The PDK used here is ASAP7 with modified .lib files: the timing, capacitance and power values were changed, while the .lef, .gds and wire RC files are unchanged. All results below are for the modified .lib, and differ from what the original PDK gives.

`config.mk`:
```
export PLATFORM = asap7
export DESIGN_NAME = led_frame_router
export DESIGN_NICKNAME = d
export VERILOG_FILES = /design/src/rtl/led_frame_router.sv
export SDC_FILE = /design/constraint.sdc
export NUM_CORES = 1
export LEC_CHECK = 0
export BUFFER_PORTS_ARGS = -buffer_cell BUFx2_ASAP7_75t_R
export CAP_MARGIN = 30
export CELL_PAD_IN_SITES_DETAIL_PLACEMENT = 0
export CELL_PAD_IN_SITES_GLOBAL_PLACEMENT = 1
export CORE_MARGIN = 1.5
export CORE_UTILIZATION = 30
export CORNER = TC
export DETAILED_ROUTE_END_ITERATION = 6
export PLACE_DENSITY = 0.58
export SYNTH_ARGS = -nofsm -noshare
export SYNTH_HDL_FRONTEND = slang
export SYNTH_SLANG_ARGS = --single-unit
export TC_NLDM_LIB_FILES = /design/modified/asap7sc7p5t_AO_RVT_TT_nldm_211120.lib /design/modified/asap7sc7p5t_INVBUF_RVT_TT_nldm_220122.lib /design/modified/asap7sc7p5t_OA_RVT_TT_nldm_211120.lib /design/modified/asap7sc7p5t_SIMPLE_RVT_TT_nldm_211120.lib /design/modified/asap7sc7p5t_SEQ_RVT_TT_nldm_220123.lib
```
`constraint.sdc`:
```
# times in ps, capacitances in fF
create_clock -name clock -period 290 [get_ports clock]
set_input_delay 29 -clock clock [delete_from_list [all_inputs] [get_ports clock]]
set_output_delay 29 -clock clock [all_outputs]
set_load 2 [all_outputs]
```
`src/rtl/led_frame_router.sv`:
```
`default_nettype none
// ============================================================================
//  Module      : led_frame_router
//  Description : Parses {address, data} frames from a UART byte stream into
//                one-cycle write strobes for NUM_CH LED pixel-buffer channels.
//                Optional checksum byte: LED_FRAME_ROUTER_CHECKSUM_EN.
//  Revision    : 1.0
// ============================================================================
module led_frame_router #(
    parameter int NUM_CH     = 2,
    parameter int ADDR_BYTES = 4,
    parameter int DATA_BYTES = 4,
    parameter int TIMEOUT    = 50000
) (
    input  logic                           clock,
    input  logic                           reset_n,
    input  logic [7:0]                     rx_data,
    input  logic                           rx_valid,
    output logic [NUM_CH*8*DATA_BYTES-1:0] led_data,
    output logic [NUM_CH*8*ADDR_BYTES-1:0] led_addr,
    output logic [NUM_CH-1:0]              led_write,
    output logic                           frame_err,
    output logic                           busy
);

    localparam int c_addr_w = 8 * ADDR_BYTES;
    localparam int c_data_w = 8 * DATA_BYTES;
    localparam int c_ch_w   = (NUM_CH > 1) ? $clog2(NUM_CH) : 1;
    localparam int c_to_w   = $clog2(TIMEOUT + 1);

    localparam logic [2:0]          c_addr_last = 3'(ADDR_BYTES - 1);
    localparam logic [2:0]          c_data_last = 3'(DATA_BYTES - 1);
    localparam logic [c_to_w-1:0]   c_to_last   = c_to_w'(TIMEOUT - 1);
    localparam logic [c_ch_w:0]     c_num_ch    = (c_ch_w + 1)'(NUM_CH);
    // With a single channel there is no channel field, so the address passes through.
    localparam logic [c_addr_w-1:0] c_ch_mask   = (NUM_CH > 1) ?
        {{c_ch_w{1'b1}}, {(c_addr_w - c_ch_w){1'b0}}} : '0;

    typedef enum logic [1:0] {
        S_IDLE = 2'd0,
        S_ADDR = 2'd1,
        S_DATA = 2'd2,
        S_CSUM = 2'd3
    } state_t;

    state_t                r_state;
    logic [2:0]            r_byte_cnt;
    logic [c_addr_w-1:0]   r_addr;
    logic [c_data_w-1:0]   r_data;
    logic [c_to_w-1:0]     r_to_cnt;

    logic [c_addr_w-1:0]   w_addr_next;
    logic [c_data_w-1:0]   w_data_next;
    logic [c_data_w-1:0]   w_frame_data;
    logic [c_ch_w-1:0]     w_ch;
    logic                  w_ch_ok;
    logic                  w_done;
    logic                  w_good;
    logic                  w_commit_ok;
    logic                  w_commit_err;

    // Current byte dropped into its little-endian slot of the field being assembled.
    always_comb begin
        w_addr_next = r_addr;
        w_data_next = r_data;
        for (int i = 0; i < ADDR_BYTES; i++) begin
            if (r_byte_cnt == 3'(i)) w_addr_next[8*i +: 8] = rx_data;
        end
        for (int i = 0; i < DATA_BYTES; i++) begin
            if (r_byte_cnt == 3'(i)) w_data_next[8*i +: 8] = rx_data;
        end
    end

    assign w_ch    = (NUM_CH > 1) ? r_addr[c_addr_w-1 -: c_ch_w] : '0;
    assign w_ch_ok = ({1'b0, w_ch} < c_num_ch);

`ifdef LED_FRAME_ROUTER_CHECKSUM_EN
    logic [7:0] r_csum;

    assign w_done       = rx_valid && (r_state == S_CSUM);
    assign w_good       = (rx_data == r_csum);
    assign w_frame_data = r_data;
`else
    assign w_done       = rx_valid && (r_state == S_DATA) && (r_byte_cnt == c_data_last);
    assign w_good       = 1'b1;
    assign w_frame_data = w_data_next;
`endif

    assign w_commit_ok  = w_done && w_good && w_ch_ok;
    assign w_commit_err = w_done && !(w_good && w_ch_ok);
    assign busy         = (r_state != S_IDLE);

    always_ff @(posedge clock or negedge reset_n) begin
        if (!reset_n) begin
            r_state    <= S_IDLE;
            r_byte_cnt <= '0;
            r_addr     <= '0;
            r_data     <= '0;
            r_to_cnt   <= '0;
            led_data   <= '0;
            led_addr   <= '0;
            led_write  <= '0;
            frame_err  <= 1'b0;
`ifdef LED_FRAME_ROUTER_CHECKSUM_EN
            r_csum     <= '0;
`endif
        end else begin
            led_write <= '0;
            frame_err <= 1'b0;

            if (rx_valid) begin
                // A byte always wins over a timeout expiring in the same cycle.
                r_to_cnt <= '0;
`ifdef LED_FRAME_ROUTER_CHECKSUM_EN
                r_csum   <= (r_state == S_IDLE) ? rx_data : (r_csum ^ rx_data);
`endif
                case (r_state)
                    S_IDLE: begin
                        r_addr <= c_addr_w'(rx_data);
                        if (ADDR_BYTES == 1) begin
                            r_state    <= S_DATA;
                            r_byte_cnt <= '0;
                        end else begin
                            r_state    <= S_ADDR;
                            r_byte_cnt <= 3'd1;
                        end
                    end
                    S_ADDR: begin
                        r_addr <= w_addr_next;
                        if (r_byte_cnt == c_addr_last) begin
                            r_state    <= S_DATA;
                            r_byte_cnt <= '0;
                        end else begin
                            r_byte_cnt <= r_byte_cnt + 3'd1;
                        end
                    end
                    S_DATA: begin
                        r_data <= w_data_next;
                        if (r_byte_cnt == c_data_last) begin
                            r_byte_cnt <= '0;
`ifdef LED_FRAME_ROUTER_CHECKSUM_EN
                            r_state    <= S_CSUM;
`else
                            r_state    <= S_IDLE;
`endif
                        end else begin
                            r_byte_cnt <= r_byte_cnt + 3'd1;
                        end
                    end
                    default: begin
                        r_state    <= S_IDLE;
                        r_byte_cnt <= '0;
                    end
                endcase
            end else if (r_state != S_IDLE) begin
                if (r_to_cnt == c_to_last) begin
                    r_state    <= S_IDLE;
                    r_byte_cnt <= '0;
                    r_to_cnt   <= '0;
                    frame_err  <= 1'b1;
                end else begin
                    r_to_cnt <= r_to_cnt + 1'b1;
                end
            end

            for (int k = 0; k < NUM_CH; k++) begin
                if (w_commit_ok && (w_ch == c_ch_w'(k))) begin
                    led_data[k*c_data_w +: c_data_w] <= w_frame_data;
                    led_addr[k*c_addr_w +: c_addr_w] <= r_addr & ~c_ch_mask;
                    led_write[k]                     <= 1'b1;
                end
            end
            if (w_commit_err) frame_err <= 1'b1;
        end
    end

endmodule
`default_nettype wire

```
`asap7_excerpts/config.mk`:
```
# From asap7/config.mk (excerpt)
# A value set with ?= is a default, which the design's own settings replace.
export DONT_USE_CELLS          = *x1p*_ASAP7* *xp*_ASAP7*
export DONT_USE_CELLS          += SDF* ICG*
export IO_PLACER_H             ?= M4
export IO_PLACER_V             ?= M5
export PLACE_DENSITY ?= 0.60
export MIN_ROUTING_LAYER       ?= M2
export MIN_CLK_ROUTING_LAYER   ?= M4
export MAX_ROUTING_LAYER       ?= M7
```
`asap7_excerpts/tech.lef`:
```
# From asap7/lef/asap7_tech_1x_201209.lef (excerpt)
LAYER M2
  TYPE ROUTING ;
  DIRECTION HORIZONTAL ;
  WIDTH 0.018 ;
  PITCH 0.045 0.036 ;
END M2
LAYER M3
  TYPE ROUTING ;
  DIRECTION VERTICAL ;
  PITCH 0.036 ;
  WIDTH 0.018 ;
END M3
LAYER M4
  TYPE ROUTING ;
  DIRECTION HORIZONTAL ;
  PITCH 0.048 ;
  WIDTH 0.024 ;
END M4
LAYER M5
  TYPE ROUTING ;
  DIRECTION VERTICAL ;
  PITCH 0.048 ;
  WIDTH 0.024 ;
END M5
LAYER M6
  TYPE ROUTING ;
  DIRECTION HORIZONTAL ;
  PITCH 0.064 ;
  WIDTH 0.032 ;
END M6
LAYER M7
  TYPE ROUTING ;
  DIRECTION VERTICAL ;
  PITCH 0.064 ;
  WIDTH 0.032 ;
  TYPE ROUTING ;
  DIRECTION VERTICAL ;
END M7
# From asap7/lef/asap7sc7p5t_28_R_1x_220121a.lef (excerpt)
SITE asap7sc7p5t
  CLASS CORE ;
  SIZE 0.054 BY 0.270 ;
END asap7sc7p5t
```
`asap7_excerpts/setRC.tcl`:
```
# From asap7/setRC.tcl (excerpt)
# kohm/um and fF/um, for estimates until the routed wires are extracted.
set_layer_rc -layer M2 -resistance 4.62311E-02 -capacitance 1.84542E-01
set_layer_rc -layer M3 -resistance 3.63251E-02 -capacitance 1.53955E-01
set_layer_rc -layer M4 -resistance 2.03083E-02 -capacitance 1.89434E-01
set_layer_rc -layer M5 -resistance 1.93005E-02 -capacitance 1.71593E-01
set_layer_rc -layer M6 -resistance 1.18619E-02 -capacitance 1.76146E-01
set_layer_rc -layer M7 -resistance 1.25311E-02 -capacitance 1.47030E-01
set_wire_rc -signal -resistance 3.23151E-02 -capacitance 1.73323E-01
set_wire_rc -clock -resistance 5.13971E-02 -capacitance 1.44549E-01
```
`asap7_excerpts/modified/cells.lib`:
```
/* modified .lib (not the original values) */
/* Excerpt of the modified library that the flow read. It holds, for a selection of cell families,
   the type with the most instances after synthesis of the first run. Some cells of the worst setup
   path after layout of the first run are included. Delay tables are given for some arcs of that
   path, cut to the rows and columns near its slews and loads. The other tables are samples, cut to
   their first index points. Units and nominal conditions, the same in each file, are given once.
   Other cells, attributes and tables are omitted. */
/* /design/modified/asap7sc7p5t_AO_RVT_TT_nldm_211120.lib (modified) */
library (asap7sc7p5t_AO_RVT_TT_nldm_211120) {
  delay_model : table_lookup;
  capacitive_load_unit (1,ff);
  leakage_power_unit : "1pW";
  time_unit : "1ps";
  voltage_unit : "1V";
  input_threshold_pct_fall : 50;
  input_threshold_pct_rise : 50;
  nom_voltage : 0.7;
  output_threshold_pct_fall : 50;
  output_threshold_pct_rise : 50;
  slew_lower_threshold_pct_fall : 10;
  slew_lower_threshold_pct_rise : 10;
  slew_upper_threshold_pct_fall : 90;
  slew_upper_threshold_pct_rise : 90;
  lu_table_template (delay_template_7x7_x1) {
    variable_1 : input_net_transition;
    variable_2 : total_output_net_capacitance;
  }
  power_lut_template (power_template_7x7_x1) {
    variable_1 : input_transition_time;
    variable_2 : total_output_net_capacitance;
  }
  cell (AOI21x1_ASAP7_75t_R) {
    area : 0.11664;
    leakage_power () {
      value : 148.542;
    }
    pin (Y) {
      direction : output;
      function : "(!A1 * !B) + (!A2 * !B)";
      timing () {
        related_pin : "A1";
        timing_sense : negative_unate;
        timing_type : combinational;
        cell_rise (delay_template_7x7_x1) {
          index_1 ("5, 10, 20");
          index_2 ("0.36, 0.72");
          values ( \
            "5.59231, 6.63815", \
            "6.44592, 7.48184", \
            "7.71956, 8.96662" \
          );
        }
      }
      internal_power () {
        related_pin : "B";
        when : "(!A1 * !A2)";
        rise_power (power_template_7x7_x1) {
          index_1 ("5, 10, 20");
          index_2 ("0.36, 0.72");
          values ( \
            "0.235901, 0.239572", \
            "0.230558, 0.235124", \
            "0.230315, 0.230258" \
          );
        }
      }
    }
    pin (A1) {
      direction : input;
      capacitance : 1.03464;
    }
    pin (A2) {
      direction : input;
      capacitance : 0.895859;
    }
    pin (B) {
      direction : input;
      capacitance : 1.05496;
    }
  }
}
/* /design/modified/asap7sc7p5t_INVBUF_RVT_TT_nldm_220122.lib (modified) */
library (asap7sc7p5t_INVBUF_RVT_TT_nldm_211120) {
  lu_table_template (delay_template_7x7_x1) {
    variable_1 : input_net_transition;
    variable_2 : total_output_net_capacitance;
  }
  cell (BUFx2_ASAP7_75t_R) {
    area : 0.0729;
    leakage_power () {
      value : 147.34;
    }
    pin (Y) {
      direction : output;
      function : "A";
    }
    pin (A) {
      direction : input;
      capacitance : 0.539622;
    }
  }
  cell (BUFx6f_ASAP7_75t_R) {
    area : 0.1458;
    pin (Y) {
      direction : output;
      function : "A";
      timing () {
        related_pin : "A";
        timing_sense : positive_unate;
        timing_type : combinational;
        cell_rise (delay_template_7x7_x1) {
          index_1 ("20, 40, 80, 160");
          index_2 ("11.52, 23.04");
          values ( \
            "17.4062, 22.6463", \
            "20.7756, 26.0419", \
            "25.3877, 30.6608", \
            "31.6048, 36.8954" \
          );
        }
      }
    }
    pin (A) {
      direction : input;
      capacitance : 1.2149;
    }
  }
  cell (INVx1_ASAP7_75t_R) {
    area : 0.04374;
    leakage_power () {
      value : 53.2052;
    }
    pin (Y) {
      direction : output;
      function : "!A";
    }
    pin (A) {
      direction : input;
      capacitance : 0.700519;
    }
  }
  cell (INVx2_ASAP7_75t_R) {
    area : 0.05832;
    pin (Y) {
      direction : output;
      function : "!A";
      timing () {
        related_pin : "A";
        timing_sense : negative_unate;
        timing_type : combinational;
        cell_rise (delay_template_7x7_x1) {
          index_1 ("10, 20, 40");
          index_2 ("11.52, 23.04");
          values ( \
            "16.4556, 29.6316", \
            "18.6255, 31.7686", \
            "22.9681, 36.064" \
          );
        }
      }
    }
    pin (A) {
      direction : input;
      capacitance : 1.34788;
    }
  }
}
/* /design/modified/asap7sc7p5t_OA_RVT_TT_nldm_211120.lib (modified) */
library (asap7sc7p5t_OA_RVT_TT_nldm_211120) {
  lu_table_template (delay_template_7x7_x1) {
    variable_1 : input_net_transition;
    variable_2 : total_output_net_capacitance;
  }
  power_lut_template (power_template_7x7_x1) {
    variable_1 : input_transition_time;
    variable_2 : total_output_net_capacitance;
  }
  cell (OA21x2_ASAP7_75t_R) {
    area : 0.10206;
    leakage_power () {
      value : 97.8021;
    }
    pin (Y) {
      direction : output;
      function : "(A1 * B) + (A2 * B)";
      timing () {
        related_pin : "A2";
        timing_sense : positive_unate;
        timing_type : combinational;
        cell_rise (delay_template_7x7_x1) {
          index_1 ("10, 20, 40");
          index_2 ("1.44, 2.88");
          values ( \
            "13.1753, 15.3796", \
            "15.0489, 17.2733", \
            "18.2747, 20.5297" \
          );
        }
      }
      internal_power () {
        related_pin : "B";
        when : "(!A1 * A2)";
        rise_power (power_template_7x7_x1) {
          index_1 ("5, 10");
          index_2 ("1.44, 2.88, 5.76");
          values ( \
            "0.156185, 0.163733, 0.17139", \
            "0.152855, 0.160175, 0.168029" \
          );
        }
      }
    }
    pin (A1) {
      direction : input;
      capacitance : 0.587965;
    }
    pin (A2) {
      direction : input;
      capacitance : 0.619984;
    }
    pin (B) {
      direction : input;
      capacitance : 0.607013;
    }
  }
}
/* /design/modified/asap7sc7p5t_SIMPLE_RVT_TT_nldm_211120.lib (modified) */
library (asap7sc7p5t_SIMPLE_RVT_TT_nldm_211120) {
  lu_table_template (delay_template_7x7_x1) {
    variable_1 : input_net_transition;
    variable_2 : total_output_net_capacitance;
  }
  cell (AND3x1_ASAP7_75t_R) {
    area : 0.08748;
    leakage_power () {
      value : 116.882;
    }
    pin (Y) {
      direction : output;
      function : "(A * B * C)";
      timing () {
        related_pin : "A";
        timing_sense : positive_unate;
        timing_type : combinational;
        cell_rise (delay_template_7x7_x1) {
          index_1 ("5, 10");
          index_2 ("0.72, 1.44, 2.88");
          values ( \
            "16.6464, 19.5211, 24.4372", \
            "17.6312, 20.5418, 25.4015" \
          );
        }
      }
    }
    pin (A) {
      direction : input;
      capacitance : 0.613345;
    }
    pin (B) {
      direction : input;
      capacitance : 0.575136;
    }
    pin (C) {
      direction : input;
      capacitance : 0.574382;
    }
  }
  cell (NAND2x1_ASAP7_75t_R) {
    area : 0.08748;
    leakage_power () {
      value : 70.2513;
    }
    pin (Y) {
      direction : output;
      function : "(!A) + (!B)";
    }
    pin (A) {
      direction : input;
      capacitance : 1.27734;
    }
    pin (B) {
      direction : input;
      capacitance : 1.27753;
    }
  }
  cell (NAND2x2_ASAP7_75t_R) {
    area : 0.1458;
    pin (Y) {
      direction : output;
      function : "(!A) + (!B)";
      timing () {
        related_pin : "A";
        timing_sense : negative_unate;
        timing_type : combinational;
        cell_fall (delay_template_7x7_x1) {
          index_1 ("40, 80, 160");
          index_2 ("1.44, 2.88, 5.76, 11.52");
          values ( \
            "9.6721, 11.9748, 15.8836, 22.6575", \
            "11.8849, 15.0219, 20.0228, 28.1671", \
            "13.9085, 18.4182, 25.3449, 36.1515" \
          );
        }
      }
    }
    pin (A) {
      direction : input;
      capacitance : 2.47944;
    }
    pin (B) {
      direction : input;
      capacitance : 2.63098;
    }
  }
  cell (NOR2x1_ASAP7_75t_R) {
    area : 0.08748;
    leakage_power () {
      value : 92.731;
    }
    pin (Y) {
      direction : output;
      function : "(!A * !B)";
      timing () {
        related_pin : "A";
        timing_sense : negative_unate;
        timing_type : combinational;
        cell_rise (delay_template_7x7_x1) {
          index_1 ("5, 10");
          index_2 ("0.72, 1.44");
          values ( \
            "6.07748, 7.91469", \
            "7.06208, 8.91379" \
          );
        }
      }
    }
    pin (A) {
      direction : input;
      capacitance : 1.13154;
    }
    pin (B) {
      direction : input;
      capacitance : 1.14941;
    }
  }
  cell (OR2x6_ASAP7_75t_R) {
    area : 0.17496;
    pin (Y) {
      direction : output;
      function : "(A) + (B)";
      timing () {
        related_pin : "B";
        timing_sense : positive_unate;
        timing_type : combinational;
        cell_fall (delay_template_7x7_x1) {
          index_1 ("20, 40, 80");
          index_2 ("2.88, 5.76, 11.52, 23.04");
          values ( \
            "26.4639, 28.9938, 33.0559, 39.814", \
            "30.8478, 33.3887, 37.4568, 44.2068", \
            "37.5212, 40.205, 44.4455, 51.3793" \
          );
        }
      }
    }
    pin (A) {
      direction : input;
      capacitance : 1.28112;
    }
    pin (B) {
      direction : input;
      capacitance : 1.26368;
    }
  }
  cell (OR3x1_ASAP7_75t_R) {
    area : 0.08748;
    leakage_power () {
      value : 61.2476;
    }
    pin (Y) {
      direction : output;
      function : "(A) + (B) + (C)";
    }
    pin (A) {
      direction : input;
      capacitance : 0.745301;
    }
    pin (B) {
      direction : input;
      capacitance : 0.696858;
    }
    pin (C) {
      direction : input;
      capacitance : 0.697218;
    }
  }
  cell (TIEHIx1_ASAP7_75t_R) {
    area : 0.04374;
    leakage_power () {
      value : 0.63132;
    }
    pin (H) {
      direction : output;
      function : "1";
    }
  }
  cell (XNOR2x2_ASAP7_75t_R) {
    area : 0.16038;
    leakage_power () {
      value : 267.287;
    }
    pin (Y) {
      direction : output;
      function : "(A * B) + (!A * !B)";
      timing () {
        related_pin : "A";
        timing_sense : positive_unate;
        timing_type : combinational;
        when : "B";
        cell_rise (delay_template_7x7_x1) {
          index_1 ("5, 10");
          index_2 ("1.44, 2.88, 5.76");
          values ( \
            "18.9925, 22.1977, 27.7022", \
            "19.9939, 23.1987, 28.7042" \
          );
        }
      }
    }
    pin (A) {
      direction : input;
      capacitance : 0.924022;
    }
    pin (B) {
      direction : input;
      capacitance : 0.893331;
    }
  }
}
/* /design/modified/asap7sc7p5t_SEQ_RVT_TT_nldm_220123.lib (modified) */
library (asap7sc7p5t_SEQ_RVT_TT_nldm_220123) {
  lu_table_template (delay_template_7x7) {
    variable_1 : input_net_transition;
    variable_2 : total_output_net_capacitance;
  }
  power_lut_template (passive_power_template_7x1) {
    variable_1 : input_transition_time;
  }
  cell (DFFASRHQNx1_ASAP7_75t_R) {
    area : 0.37908;
    leakage_power () {
      value : 230.844;
    }
    pin (QN) {
      direction : output;
      function : "IQN";
      timing () {
        related_pin : "CLK";
        timing_sense : non_unate;
        timing_type : rising_edge;
        cell_rise (delay_template_7x7) {
          index_1 ("5, 10, 20");
          index_2 ("1.44, 2.88, 5.76, 11.52");
          values ( \
            "55.3431, 63.7016, 77.5265, 101.319", \
            "57.0317, 65.3958, 79.2216, 103.015", \
            "60.3369, 68.692, 82.5131, 106.326" \
          );
        }
      }
    }
    pin (CLK) {
      direction : input;
      capacitance : 0.611027;
      internal_power () {
        when : "(!D * !RESETN * !SETN * !QN)";
        rise_power (passive_power_template_7x1) {
          index_1 ("5, 10, 20");
          values ( \
            "0.152198, 0.150542, 0.14776" \
          );
        }
      }
    }
    pin (D) {
      direction : input;
      capacitance : 0.741416;
    }
    pin (RESETN) {
      direction : input;
      capacitance : 0.976523;
    }
    pin (SETN) {
      direction : input;
      capacitance : 1.42487;
    }
    ff (IQN,IQNN) {
      clear : "!SETN";
      clocked_on : "CLK";
      next_state : "!D";
      preset : "!RESETN";
    }
  }
}
```
Results with the modified .lib:
Cells and area after synthesis of the first run, for the excerpt's cell types:

Instances and area
* DFFASRHQNx1: count 206, area 78.090 um2
* INVx1: count 184, area 8.048 um2
* OA21x2: count 107, area 10.920 um2
* AOI21x1: count 87, area 10.148 um2
* BUFx2: count 64, area 4.666 um2
* AND3x1: count 62, area 5.424 um2
* OR3x1: count 38, area 3.324 um2
* NAND2x1: count 36, area 3.149 um2
* NOR2x1: count 15, area 1.312 um2
* BUFx6f: count 6, area 0.875 um2
* XNOR2x2: count 5, area 0.802 um2
* OR2x6: count 1, area 0.175 um2
* NAND2x2: count 1, area 0.146 um2
* INVx2: count 1, area 0.058 um2
* TIEHIx1: count 1, area 0.044 um2
* other types (24): count 165, area 17.817 um2
* all cells: count 979, area 144.998 um2

Slew, load and delay along the final worst setup path of the first run:

Extracted parasitics: loads include the wires, and delays are computed at the effective capacitance, not at the whole load.

* kind: reg2reg
* launch clock arrival: 53.5 ps

Arc by arc
* DFFASRHQNx1: arc CLK->QN, edge in and out rise->rise, input wire delay 0.0 ps, slew at the input 11.6 ps, output load 3.29 fF, cell delay 67.8 ps, arrival at the output 121.2 ps
* NAND2x2: arc A->Y, edge in and out rise->fall, input wire delay 0.3 ps, slew at the input 42.6 ps, output load 3.26 fF, cell delay 12.6 ps, arrival at the output 134.1 ps
* OR5x1: arc E->Y, edge in and out fall->fall, input wire delay 0.3 ps, slew at the input 13.6 ps, output load 2.02 fF, cell delay 48.6 ps, arrival at the output 182.9 ps
* OR2x6: arc B->Y, edge in and out fall->fall, input wire delay 0.2 ps, slew at the input 23.4 ps, output load 7.42 fF, cell delay 30.1 ps, arrival at the output 213.2 ps
* INVx2: arc A->Y, edge in and out fall->rise, input wire delay 2.5 ps, slew at the input 18.7 ps, output load 19.77 fF, cell delay 24.9 ps, arrival at the output 240.5 ps
* BUFx6f: arc A->Y, edge in and out rise->rise, input wire delay 0.9 ps, slew at the input 56.7 ps, output load 19.55 fF, cell delay 23.1 ps, arrival at the output 264.5 ps
* OA21x2: arc A2->Y, edge in and out rise->rise, input wire delay 7.7 ps, slew at the input 34.0 ps, output load 0.83 fF, cell delay 16.3 ps, arrival at the output 288.6 ps

* arrival: 288.6 ps
* required time: 323.2 ps
* path slack: 34.6 ps

Results with the modified .lib:
==> flow_summary.toml, run 1 <==
[placement]
placed_cell_area_um2 = 166
place_hpwl_um = 2530
gp_congestion = 0.541
port_buffers = 140
placed_cells = 1437

[clock_tree]
cts_sinks = 206
ctsRootBufferMaster = "BUFx8"
htree_levels = 1
clock_latency_ps = 53
clk_pin_slew_worst_paths_ps = 12
tritoncts = "done"
cts-resized-gates = 0
cts_buffers = 15
cts_buffer_depth = 3
cts_setup_buffers = 0
postCtsHoldBufs = 4

[drt]
drt-total-wl_um = 3680
wire_per_inst_um = 2.51
routed_via_density = 6.89
drt_iter0_drc = 249
drtPass1Iterations = 3
antenna_left = 0
vias = 10100
drc_errors = 0

[finish]
final_cells = 1464
drive_above_1_share_pct = 26.0
design_area_um2 = 172
layout_common_cells = "DFFASRHQNx1 (206), TIEHIx1 (206), INVx1 (184), BUFx2 (144), OA21x2 (107)"
fillerInstances = 2410
seq_area_um2 = 78.1
synthToLayoutAreaGrowth_pct = 18.5
multiInputGateArea_um2 = 52.7
nNetsFinal = 1310
diodes = 0

[synthesis]
synth_cell_type_count = 39
async_flop_share_pct = 100
syn_area_um2 = 145
ys.flop_type = "DFFASRHQNx1"
yosysWarnings = 1
synth_seq_area_share_pct = 53.9
netlist_instances = 979
syn_avg_cell_area_um2 = 0.148
ys_ff_latch = 206

[sta]
hold_viol = 0
worst_pin_slew_ps = 140
grt_setup_unrepaired = "false"
fin_skew_ps = 5.00
fin_crit_ps = 255
fin_hold_ws_ps = 2.78
setup_viol = 0
post-route-period-util_pct = 88.1
clock.fmax_ghz = 3.91
finalMaxSlewViolations = 0
slew_headroom_pct = 56.3
tns_ps = 0

[pwr]
switching_power_w = 0.00127
pwr-share-clk_pct = 24.3
p_int_w = 0.00126
power_w = 0.00253
ir_drop_v = 0.00716
p_seq_share_pct = 30.9
powerDensity_mw_per_mm2 = 14700
power.leakage_nw = 125
pwr-share-comb_pct = 44.8
swShare_pct = 50.1

[grt]
grt_pass1_vias = 8883
grt_pass1_wl_um = 5480
grt-ovfl-total = 0
grt_max_degree = 70
grt_usage_pct = 6.97

[die]
die-width_um = 25.0
die-area_um2 = 624
die_h_um = 25.0
initial_core_util_pct = 30.6
rows = 80
io_pins = 143
core_um2 = 474

[setup_path]
crit_arrival_ps = 289
crit_path_end_kind = "register"
path_max_fanout = 20
crit_type = "register to register"
required_ps = 323
start_kind = "register"

[hold_path]
hp-class = "input port to register"

[flow_run]
max_cap_viol_count = 0

[outcome]
outcome = "finished, final reports clean"
-- layout make-up --
class	count	share of cell area, %
Inverter	185	4.72
Clock inverter	3	0.289
Timing Repair Buffer	172	7.83
Clock buffer	19	3.02
Sequential cell	206	45.5
Tap cell	160	2.72
Multi-Input combinational cell	511	30.7
Tie cell	208	5.30
-- path summary, 6_finish.rpt --
| path | cells past startpoint | end | startpoint | slack, ps |
|---|---|---|---|---|
| max in group asynchronous | 4 | r_addr[31] | reset_n | 227 |
| setup reg to reg | 6 | led_addr[48] | r_state[0] | 35 |
| setup / recovery | 6 | led_addr[48] | r_state[0] | 35 |
| min in group asynchronous | 4 | r_addr[7] | reset_n | 9 |
| hold / removal | 2 | r_data[8] | rx_data[0] | 3 |
| hold reg to reg | 1 | led_addr[14] | led_addr[14] | 52 |
-- cell usage after synthesis, types with 2 or more instances --
| cell | instances | area (µm²) |
|---|---|---|
| AND2x2 | 13 | 1.14 |
| BUFx3 | 3 | 0.262 |
| INVx1 | 184 | 8.05 |
| XOR2x2 | 2 | 0.321 |
| AND3x1 | 62 | 5.42 |
| NOR3x1 | 2 | 0.321 |
| AOI211x1 | 2 | 0.350 |
| BUFx4f | 2 | 0.233 |
| NAND2x1 | 36 | 3.15 |
| AOI21x1 | 87 | 10.1 |
| AO21x1 | 52 | 4.55 |
| OR3x1 | 38 | 3.32 |
| BUFx2 | 64 | 4.67 |
| OR4x1 | 5 | 0.510 |
| OA21x2 | 107 | 10.9 |
| DFFASRHQNx1 | 206 | 78.1 |
| AO31x2 | 2 | 0.467 |
| BUFx6f | 6 | 0.875 |
| AND4x1 | 24 | 2.45 |
| OAI21x1 | 17 | 1.98 |
| NOR2x1 | 15 | 1.31 |
| XNOR2x2 | 5 | 0.802 |
| OA31x2 | 2 | 0.437 |
| OR5x1 | 15 | 1.75 |
| OA211x2 | 5 | 0.583 |
| AND5x1 | 8 | 0.933 |
| OR2x2 | 3 | 0.262 |
-- routing by layer --
metal | global-route usage (%) | vias to the layer above | wire (µm)
M2 | 17.4 | 5834 | 1570
M7 | 0 | - | 0
M5 | 1.18 | 0 | 105
M4 | 1.50 | 110 | 237
M3 | 14.0 | 499 | 1770
M6 | 0 | 0 | 0
M1 | - | 3640 | -
-- power groups by stage --
stage | logic, W | clock network (W) | registers, W
after CTS | 0.00115 | 0.000625 | 0.000785
after global routing | 0.00121 | 0.000648 | 0.000799
after floorplan | 0.000899 | 0 | 0.000762
final | 0.00113 | 0.000615 | 0.000781
after detailed placement | 0.00114 | 0 | 0.000793
after global placement | 0.00114 | 0 | 0.000791
-- kinds of logic after synthesis --
kind of cell    Yosys count  share of synthesized area [%]
compound gates          279                           20.8
buf+inv                 260                           9.75
simple gates            225                           14.7
flops                   206                           53.9
xor+xnor                  7                          0.774
other cells               2                         0.0603
-- worst max-delay path, stage by stage (launching register included) --
cell and delay, ps:
DFFASRHQNx1 68, NAND2x2 13, OR5x1 49, OR2x6 30, INVx2 25, BUFx6f 23, OA21x2 16
-- per-stage QoR --
step	utilization, %	worst slack [ps]
after floorplan	-	57.5
after global placement	35.0	44.2
after detailed placement	35.0	42.7
after CTS	36.3	36.1
after global routing	36.3	26.3
final	36.3	34.6
-- state kept, by name (all words and copies together), names as in the netlist --
name / count
led_data: 64
led_addr: 62
r_state: 2
r_addr: 32
r_to_cnt: 16
r_byte_cnt: 3
led_write: 2
r_data: 24
frame_err: 1
Power figures use the tool's default switching activity.
==> run 2: changes to the inputs <==
--- a/config.mk
+++ b/config.mk
@@ -5,15 +5,16 @@
 export SDC_FILE = /design/constraint.sdc
 export NUM_CORES = 1
 export LEC_CHECK = 0
+export ABC_AREA = 1
 export BUFFER_PORTS_ARGS = -buffer_cell BUFx2_ASAP7_75t_R
 export CAP_MARGIN = 30
-export CELL_PAD_IN_SITES_DETAIL_PLACEMENT = 0
-export CELL_PAD_IN_SITES_GLOBAL_PLACEMENT = 1
+export CELL_PAD_IN_SITES_DETAIL_PLACEMENT = 1
+export CELL_PAD_IN_SITES_GLOBAL_PLACEMENT = 2
 export CORE_MARGIN = 1.5
 export CORE_UTILIZATION = 30
 export CORNER = TC
 export DETAILED_ROUTE_END_ITERATION = 6
-export PLACE_DENSITY = 0.58
+export PLACE_DENSITY = 0.66
 export SYNTH_ARGS = -nofsm -noshare
 export SYNTH_HDL_FRONTEND = slang
 export SYNTH_SLANG_ARGS = --single-unit
Results with the modified .lib:
==> flow_summary.toml, run 2 <==
[finish]
design_area_um2 = 181
synthToLayoutAreaGrowth_pct = 18.6
top_regs = "led_data (64), led_addr (62)"
diodes = 0
drive_above_1_share_pct = 18.2
largest_register_ffs = 64
layout_common_cells = "DFFASRHQNx1 (214), TIEHIx1 (214), INVx1 (200), AO21x1 (182), NOR2x1 (170)"
top_register = "led_data"
nNetsFinal = 1439

[synthesis]
ys_ff_latch = 214
synthTopCellsByCount = "DFFASRHQNx1 (214), INVx1 (200), AO21x1 (182)"
ys.flop_type = "DFFASRHQNx1"
yosysWarnings = 1
yosysMostFrequentCell = "DFFASRHQNx1"
netlist_instances = 1076
synth_cell_type_count = 28
netlist_top_cells_area = "DFFASRHQNx1 (53%), AO21x1 (10%), NOR2x1 (9.8%), OAI21x1 (6.4%), INVx1 (5.7%)"
syn_avg_cell_area_um2 = 0.142
synth_seq_area_share_pct = 53.2
async_flop_share_pct = 100
syn_area_um2 = 152
synth_top_cell_by_area = "DFFASRHQNx1"
yosys.area.top_type_share_pct = 53.2

[setup_path]
max_stage_delay_ps = 55
crit_type = "register to register"
crit_arrival_ps = 304
path_max_fanout = 40
endpoint = "r_data[8]"
path_depth = 7
r2r_cells = 7
crit_top_cell = "INVx1"
reg2reg_slack_ps = 16
timing.rr.end = "r_data[8]"
cp_num_buf_inv = 4
start_kind = "register"
crit_start = "r_state[1]"
r2r-start = "r_state[1]"
cp_cell_sequence = "BUFx3 > INVx1 > AND3x1 > BUFx6f > INVx1 > AND2x2 > AOI21x1"
crit_family = "buffers and inverters"
crit_path_end_kind = "register"
critical_path.slowest_cell = "INVx1"
required_ps = 321

[outcome]
outcome = "finished, final reports clean"

[placement]
placed_cell_area_um2 = 174
gp_congestion = 0.531
port_buffers = 140
place_hpwl_um = 2560

[sta]
worst_pin_slew_ps = 153
fin_crit_ps = 274
slew_headroom_pct = 52.2
post-route-period-util_pct = 94.4
fin_skew_ps = 5.11
grt_setup_unrepaired = "false"
finalMaxSlewViolations = 0
hold_viol = 0
setup_viol = 0
tns_ps = 0
clock.fmax_ghz = 3.65

[drt]
m3WireLength_um = 1740
drc_errors = 0
wl_m2_um = 1580
m4_length_um = 191
drt-total-wl_um = 3600
wire_per_inst_um = 2.25
top_layer_used = "M5"
routed_via_density = 6.32
antenna_left = 0
vias = 10100
drtPass1Iterations = 2
drt_iter0_drc = 197

[pwr]
p_seq_share_pct = 31.1
power.leakage_nw = 130
p_int_w = 0.00159
pwr-share-clk_pct = 19.8
pwr-share-comb_pct = 49.1
ir_drop_v = 0.00476
power_w = 0.00317
switching_power_w = 0.00159
swShare_pct = 50.1
powerDensity_mw_per_mm2 = 17600

[die]
die_h_um = 25.5
rows = 83
die-width_um = 25.5
die-area_um2 = 652
core_um2 = 505
io_pins = 143
initial_core_util_pct = 30.2

[clock_tree]
clk_pin_slew_worst_paths_ps = 13
tritoncts = "done"
ctsRootBufferMaster = "BUFx8"
cts_buffers = 15
clock_latency_ps = 54
cts_buffer_depth = 3
cts_sinks = 214
cts-resized-gates = 0
htree_levels = 1

[grt]
grt_max_degree = 51
grt_pass1_vias = 9698
grt-ovfl-total = 0
grt_pass1_wl_um = 5530
grt_usage_pct = 6.66

[hold_path]
hp-class = "input port to register"

[flow_run]
max_cap_viol_count = 0
-- run 2: cell count changes in the layout (fill, tap and decap cells not counted), sizes merged, moves of 21 or more --
| cell | before | now |
|---|---|---|
| NOR2 | 15 | 172 |
| AO21 | 52 | 182 |
| OA21 | 107 | 6 |
| OAI21 | 17 | 83 |
| AOI21 | 87 | 31 |
| AND3 | 62 | 7 |
| OR3 | 38 | 11 |
| AND4 | 24 | 3 |
| INV | 187 | 208 |
-- run 2: through the flow --
stage	setup slack [ps]	hold WS, ps	cells	utilization (%)
after floorplan	86.7	8.26	1290	-
after global placement	43.0	34.9	1564	34.5
after detailed placement	41.9	34.1	1564	34.5
after CTS	42.1	4.03	1602	35.8
after global routing	13.3	5.69	1602	35.8
final	16.3	6.05	1602	35.8
-- run 2: logic make-up after synthesis --
| kind of cell | after synthesis | share of synthesized area, % |
|---|---|---|
| AO/OA/AOI/OAI | 306 | 20.0 |
| XOR/XNOR | 2 | 0.210 |
| buffers and inverters | 269 | 9.73 |
| flip-flops | 214 | 53.2 |
| other | 2 | 0.0574 |
| AND/OR/NAND/NOR | 283 | 16.8 |
-- run 2: how the worst min path moves through the flow --
stage               start            to  slack, ps  depth (start not counted)
2_1_floorplan     reset_n     frame_err          8                          0
3_3_place_gp      reset_n  led_write[1]         35                          1
3_5_place_dp      reset_n  led_write[1]         34                          1
4_1_cts           reset_n  led_addr[32]          4                          4
5_1_grt        rx_data[4]     r_addr[4]          6                          4
6_report       rx_data[4]     r_addr[4]          6                          4
-- run 2: timing repair --
item                                   4_1_cts  5_1_grt
endpoints found under the hold margin       59        0
hold buffers                                13        0
setup buffers                                0        0
-- run 2: worst register-to-register path, delay by kind of cell (launching register included) --
| family | cells | stage delay, ps |
|---|---|---|
| AO/OA/AOI/OAI | 1 | 8 |
| buffers and inverters | 4 | 127 |
| AND/OR/NAND/NOR | 2 | 63 |
| flip-flops | 1 | 54 |
-- run 2: layer usage --
metal | global-route usage, % | vias to the layer above
M6 | 0 | 0
M5 | 1.26 | 0
M3 | 13.7 | 347
M4 | 1.43 | 99
M7 | 0 | -
M1 | - | 3792
M2 | 16.1 | 5884
-- run 2: power groups by stage --
stage,combinational (W),sequential [W],clock [W]
floorplan,0.00126,0.000958,0
global placement,0.00157,0.00100,0
detailed placement,0.00158,0.000996,0
CTS,0.00159,0.000993,0.000644
global route,0.00167,0.00101,0.000669
finish,0.00156,0.000988,0.000629
-- run 2: cell type report --
type / count / area [µm²]
Timing Repair Buffer: 185 / 14.3
Sequential cell: 214 / 81.1
Tap cell: 166 / 4.84
Clock buffer: 21 / 5.13
Inverter: 205 / 9.05
Clock inverter: 4 / 0.539
Fill cell: 2995 / 324
Tie cell: 216 / 9.45
Multi-Input combinational cell: 591 / 56.4
==> run 3: changes to the inputs <==
--- a/config.mk
+++ b/config.mk
@@ -11,10 +11,10 @@
 export CELL_PAD_IN_SITES_DETAIL_PLACEMENT = 1
 export CELL_PAD_IN_SITES_GLOBAL_PLACEMENT = 2
 export CORE_MARGIN = 1.5
-export CORE_UTILIZATION = 30
+export CORE_UTILIZATION = 40
 export CORNER = TC
 export DETAILED_ROUTE_END_ITERATION = 6
-export PLACE_DENSITY = 0.66
+export PLACE_DENSITY = 0.83
 export SYNTH_ARGS = -nofsm -noshare
 export SYNTH_HDL_FRONTEND = slang
 export SYNTH_SLANG_ARGS = --single-unit
Results with the modified .lib:
==> flow_summary.toml, run 3 (same netlist as run 2, synthesis figures left out) <==
[drt]
routed_via_density = 6.42
antenna_left = 0
drt-total-wl_um = 3440
wire_per_inst_um = 2.15
m3WireLength_um = 1710
vias = 10300
drt_iter0_drc = 267
wl_m2_um = 1380
drc_errors = 0
m4_length_um = 250
drtPass1Iterations = 4

[pwr]
p_int_w = 0.00161
switching_power_w = 0.00157
power.leakage_nw = 131
pwr-share-clk_pct = 20.0
pwr-share-comb_pct = 48.9
swShare_pct = 49.4
powerDensity_mw_per_mm2 = 17500
p_seq_share_pct = 31.2
ir_drop_v = 0.00447

[setup_path]
endpoint = "led_data[54]"
required_ps = 333
crit_arrival_ps = 298
reg2reg_slack_ps = 34
timing.rr.end = "led_data[54]"
start_kind = "register"
r2r-start = "r_state[1]"
path_max_fanout = 24
r2r_cells = 6
crit_type = "register to register"
crit_path_end_kind = "register"
crit_start = "r_state[1]"

[finish]
synthToLayoutAreaGrowth_pct = 19.2
top_regs = "led_data (64), led_addr (62)"
nNetsFinal = 1459
top_register = "led_data"
largest_register_ffs = 64
layout_common_cells = "DFFASRHQNx1 (214), TIEHIx1 (214), INVx1 (200), AO21x1 (182), NOR2x1 (170)"
fillerInstances = 2526
final_core_util_pct = 48.6
diodes = 0
design_area_um2 = 182
drive_above_1_share_pct = 19.5

[clock_tree]
tritoncts = "done"
ctsRootBufferMaster = "BUFx4"
clock_latency_ps = 64
cts-resized-gates = 0
clk_pin_slew_worst_paths_ps = 11
cts_buffer_depth = 3
cts_sinks = 214
cts_buffers = 29
htree_levels = 1

[placement]
place_hpwl_um = 2390
placed_cell_area_um2 = 173
dpl_worst_slack_ps = 29.8
port_buffers = 140
gp_congestion = 0.543

[sta]
worst_pin_slew_ps = 133
grt_setup_unrepaired = "false"
slew_headroom_pct = 58.3
setup_viol = 0
fin_ws_ps = 34.1
hold_viol = 0
fin_hold_ws_ps = 7.00
tns_ps = 0
fin_crit_ps = 256
post-route-period-util_pct = 88.2
finalMaxSlewViolations = 0
clock.fmax_ghz = 3.91
fin_skew_ps = 5.02

[die]
initial_core_util_pct = 40.8
io_pins = 143
die-width_um = 22.5
core_um2 = 374
die-area_um2 = 507
die_h_um = 22.5
rows = 71

[grt]
grt_max_degree = 62
grt_pass1_wl_um = 5360
grt_pass1_vias = 9782
grt-ovfl-total = 0
grt_usage_pct = 8.08

[hold_path]
hp-class = "input port to register"
min_from = "rx_data[5]"
holdPathStages = 5

[flow_run]
max_cap_viol_count = 0

[outcome]
outcome = "finished, final reports clean"
==> run 3: cell count changes in the layout (fill, tap and decap cells not counted), sizes merged <==
cell and change:
INV -1, CKINVDC -1, BUF +25
==> run 3: per-layer routing <==
metal  part of all wire, %  track usage [%]
M3                      50             16.9
M2                      40             18.9
M6                       0                0
M4                     7.3             1.89
M7                       0                0
M5                     3.2             1.62
==> run 3: worst min path at each step <==
| stage | endpoint | slack [ps] |
|---|---|---|
| floorplan | frame_err | 8 |
| global placement | led_write[0] | 38 |
| detailed placement | led_write[0] | 38 |
| CTS | r_addr[5] | 4 |
| global route | r_addr[5] | 3 |
| finish | r_addr[5] | 7 |
==> run 3: per-stage QoR <==
stage	cells	total power (W)
finish	1601	0.00318
global route	1601	0.00334
CTS	1600	0.00321
detailed placement	1535	0.00256
global placement	1535	0.00254
floorplan	1290	0.00222
==> run 3: worst max-delay path, stage by stage, from the launching register on <==
cell	delay (ps)
DFFASRHQNx1	75
INVx1	13
AND3x1	34
NAND2x2	17
NOR2x2	25
INVx2	40
OAI21x1	17
==> run 3: cell type report <==
type,count,area [µm²],area share (%)
timing repair buffer,191,15.1,8.33
tap,142,4.14,2.28
sequential,214,81.1,44.6
inverter,205,9.05,4.98
tie,216,9.45,5.20
clock inverter,2,0.175,0.0963
multi-input combinational,591,56.4,31.0
clock buffer,40,6.28,3.46
==> run 3: power groups by stage <==
stage | Sequential (W) | Combinational [W] | Clock (W)
after floorplan | 0.000958 | 0.00126 | 0
after global placement | 0.000997 | 0.00155 | 0
after detailed placement | 0.000996 | 0.00156 | 0
after CTS | 0.000994 | 0.00157 | 0.000644
after global routing | 0.00101 | 0.00165 | 0.000675
final | 0.000992 | 0.00155 | 0.000635
==> run 3: repair_timing <==
item                                   4_1_cts  5_1_grt
setup buffers                                0        0
hold buffers                                23        0
endpoints found under the hold margin      119        0
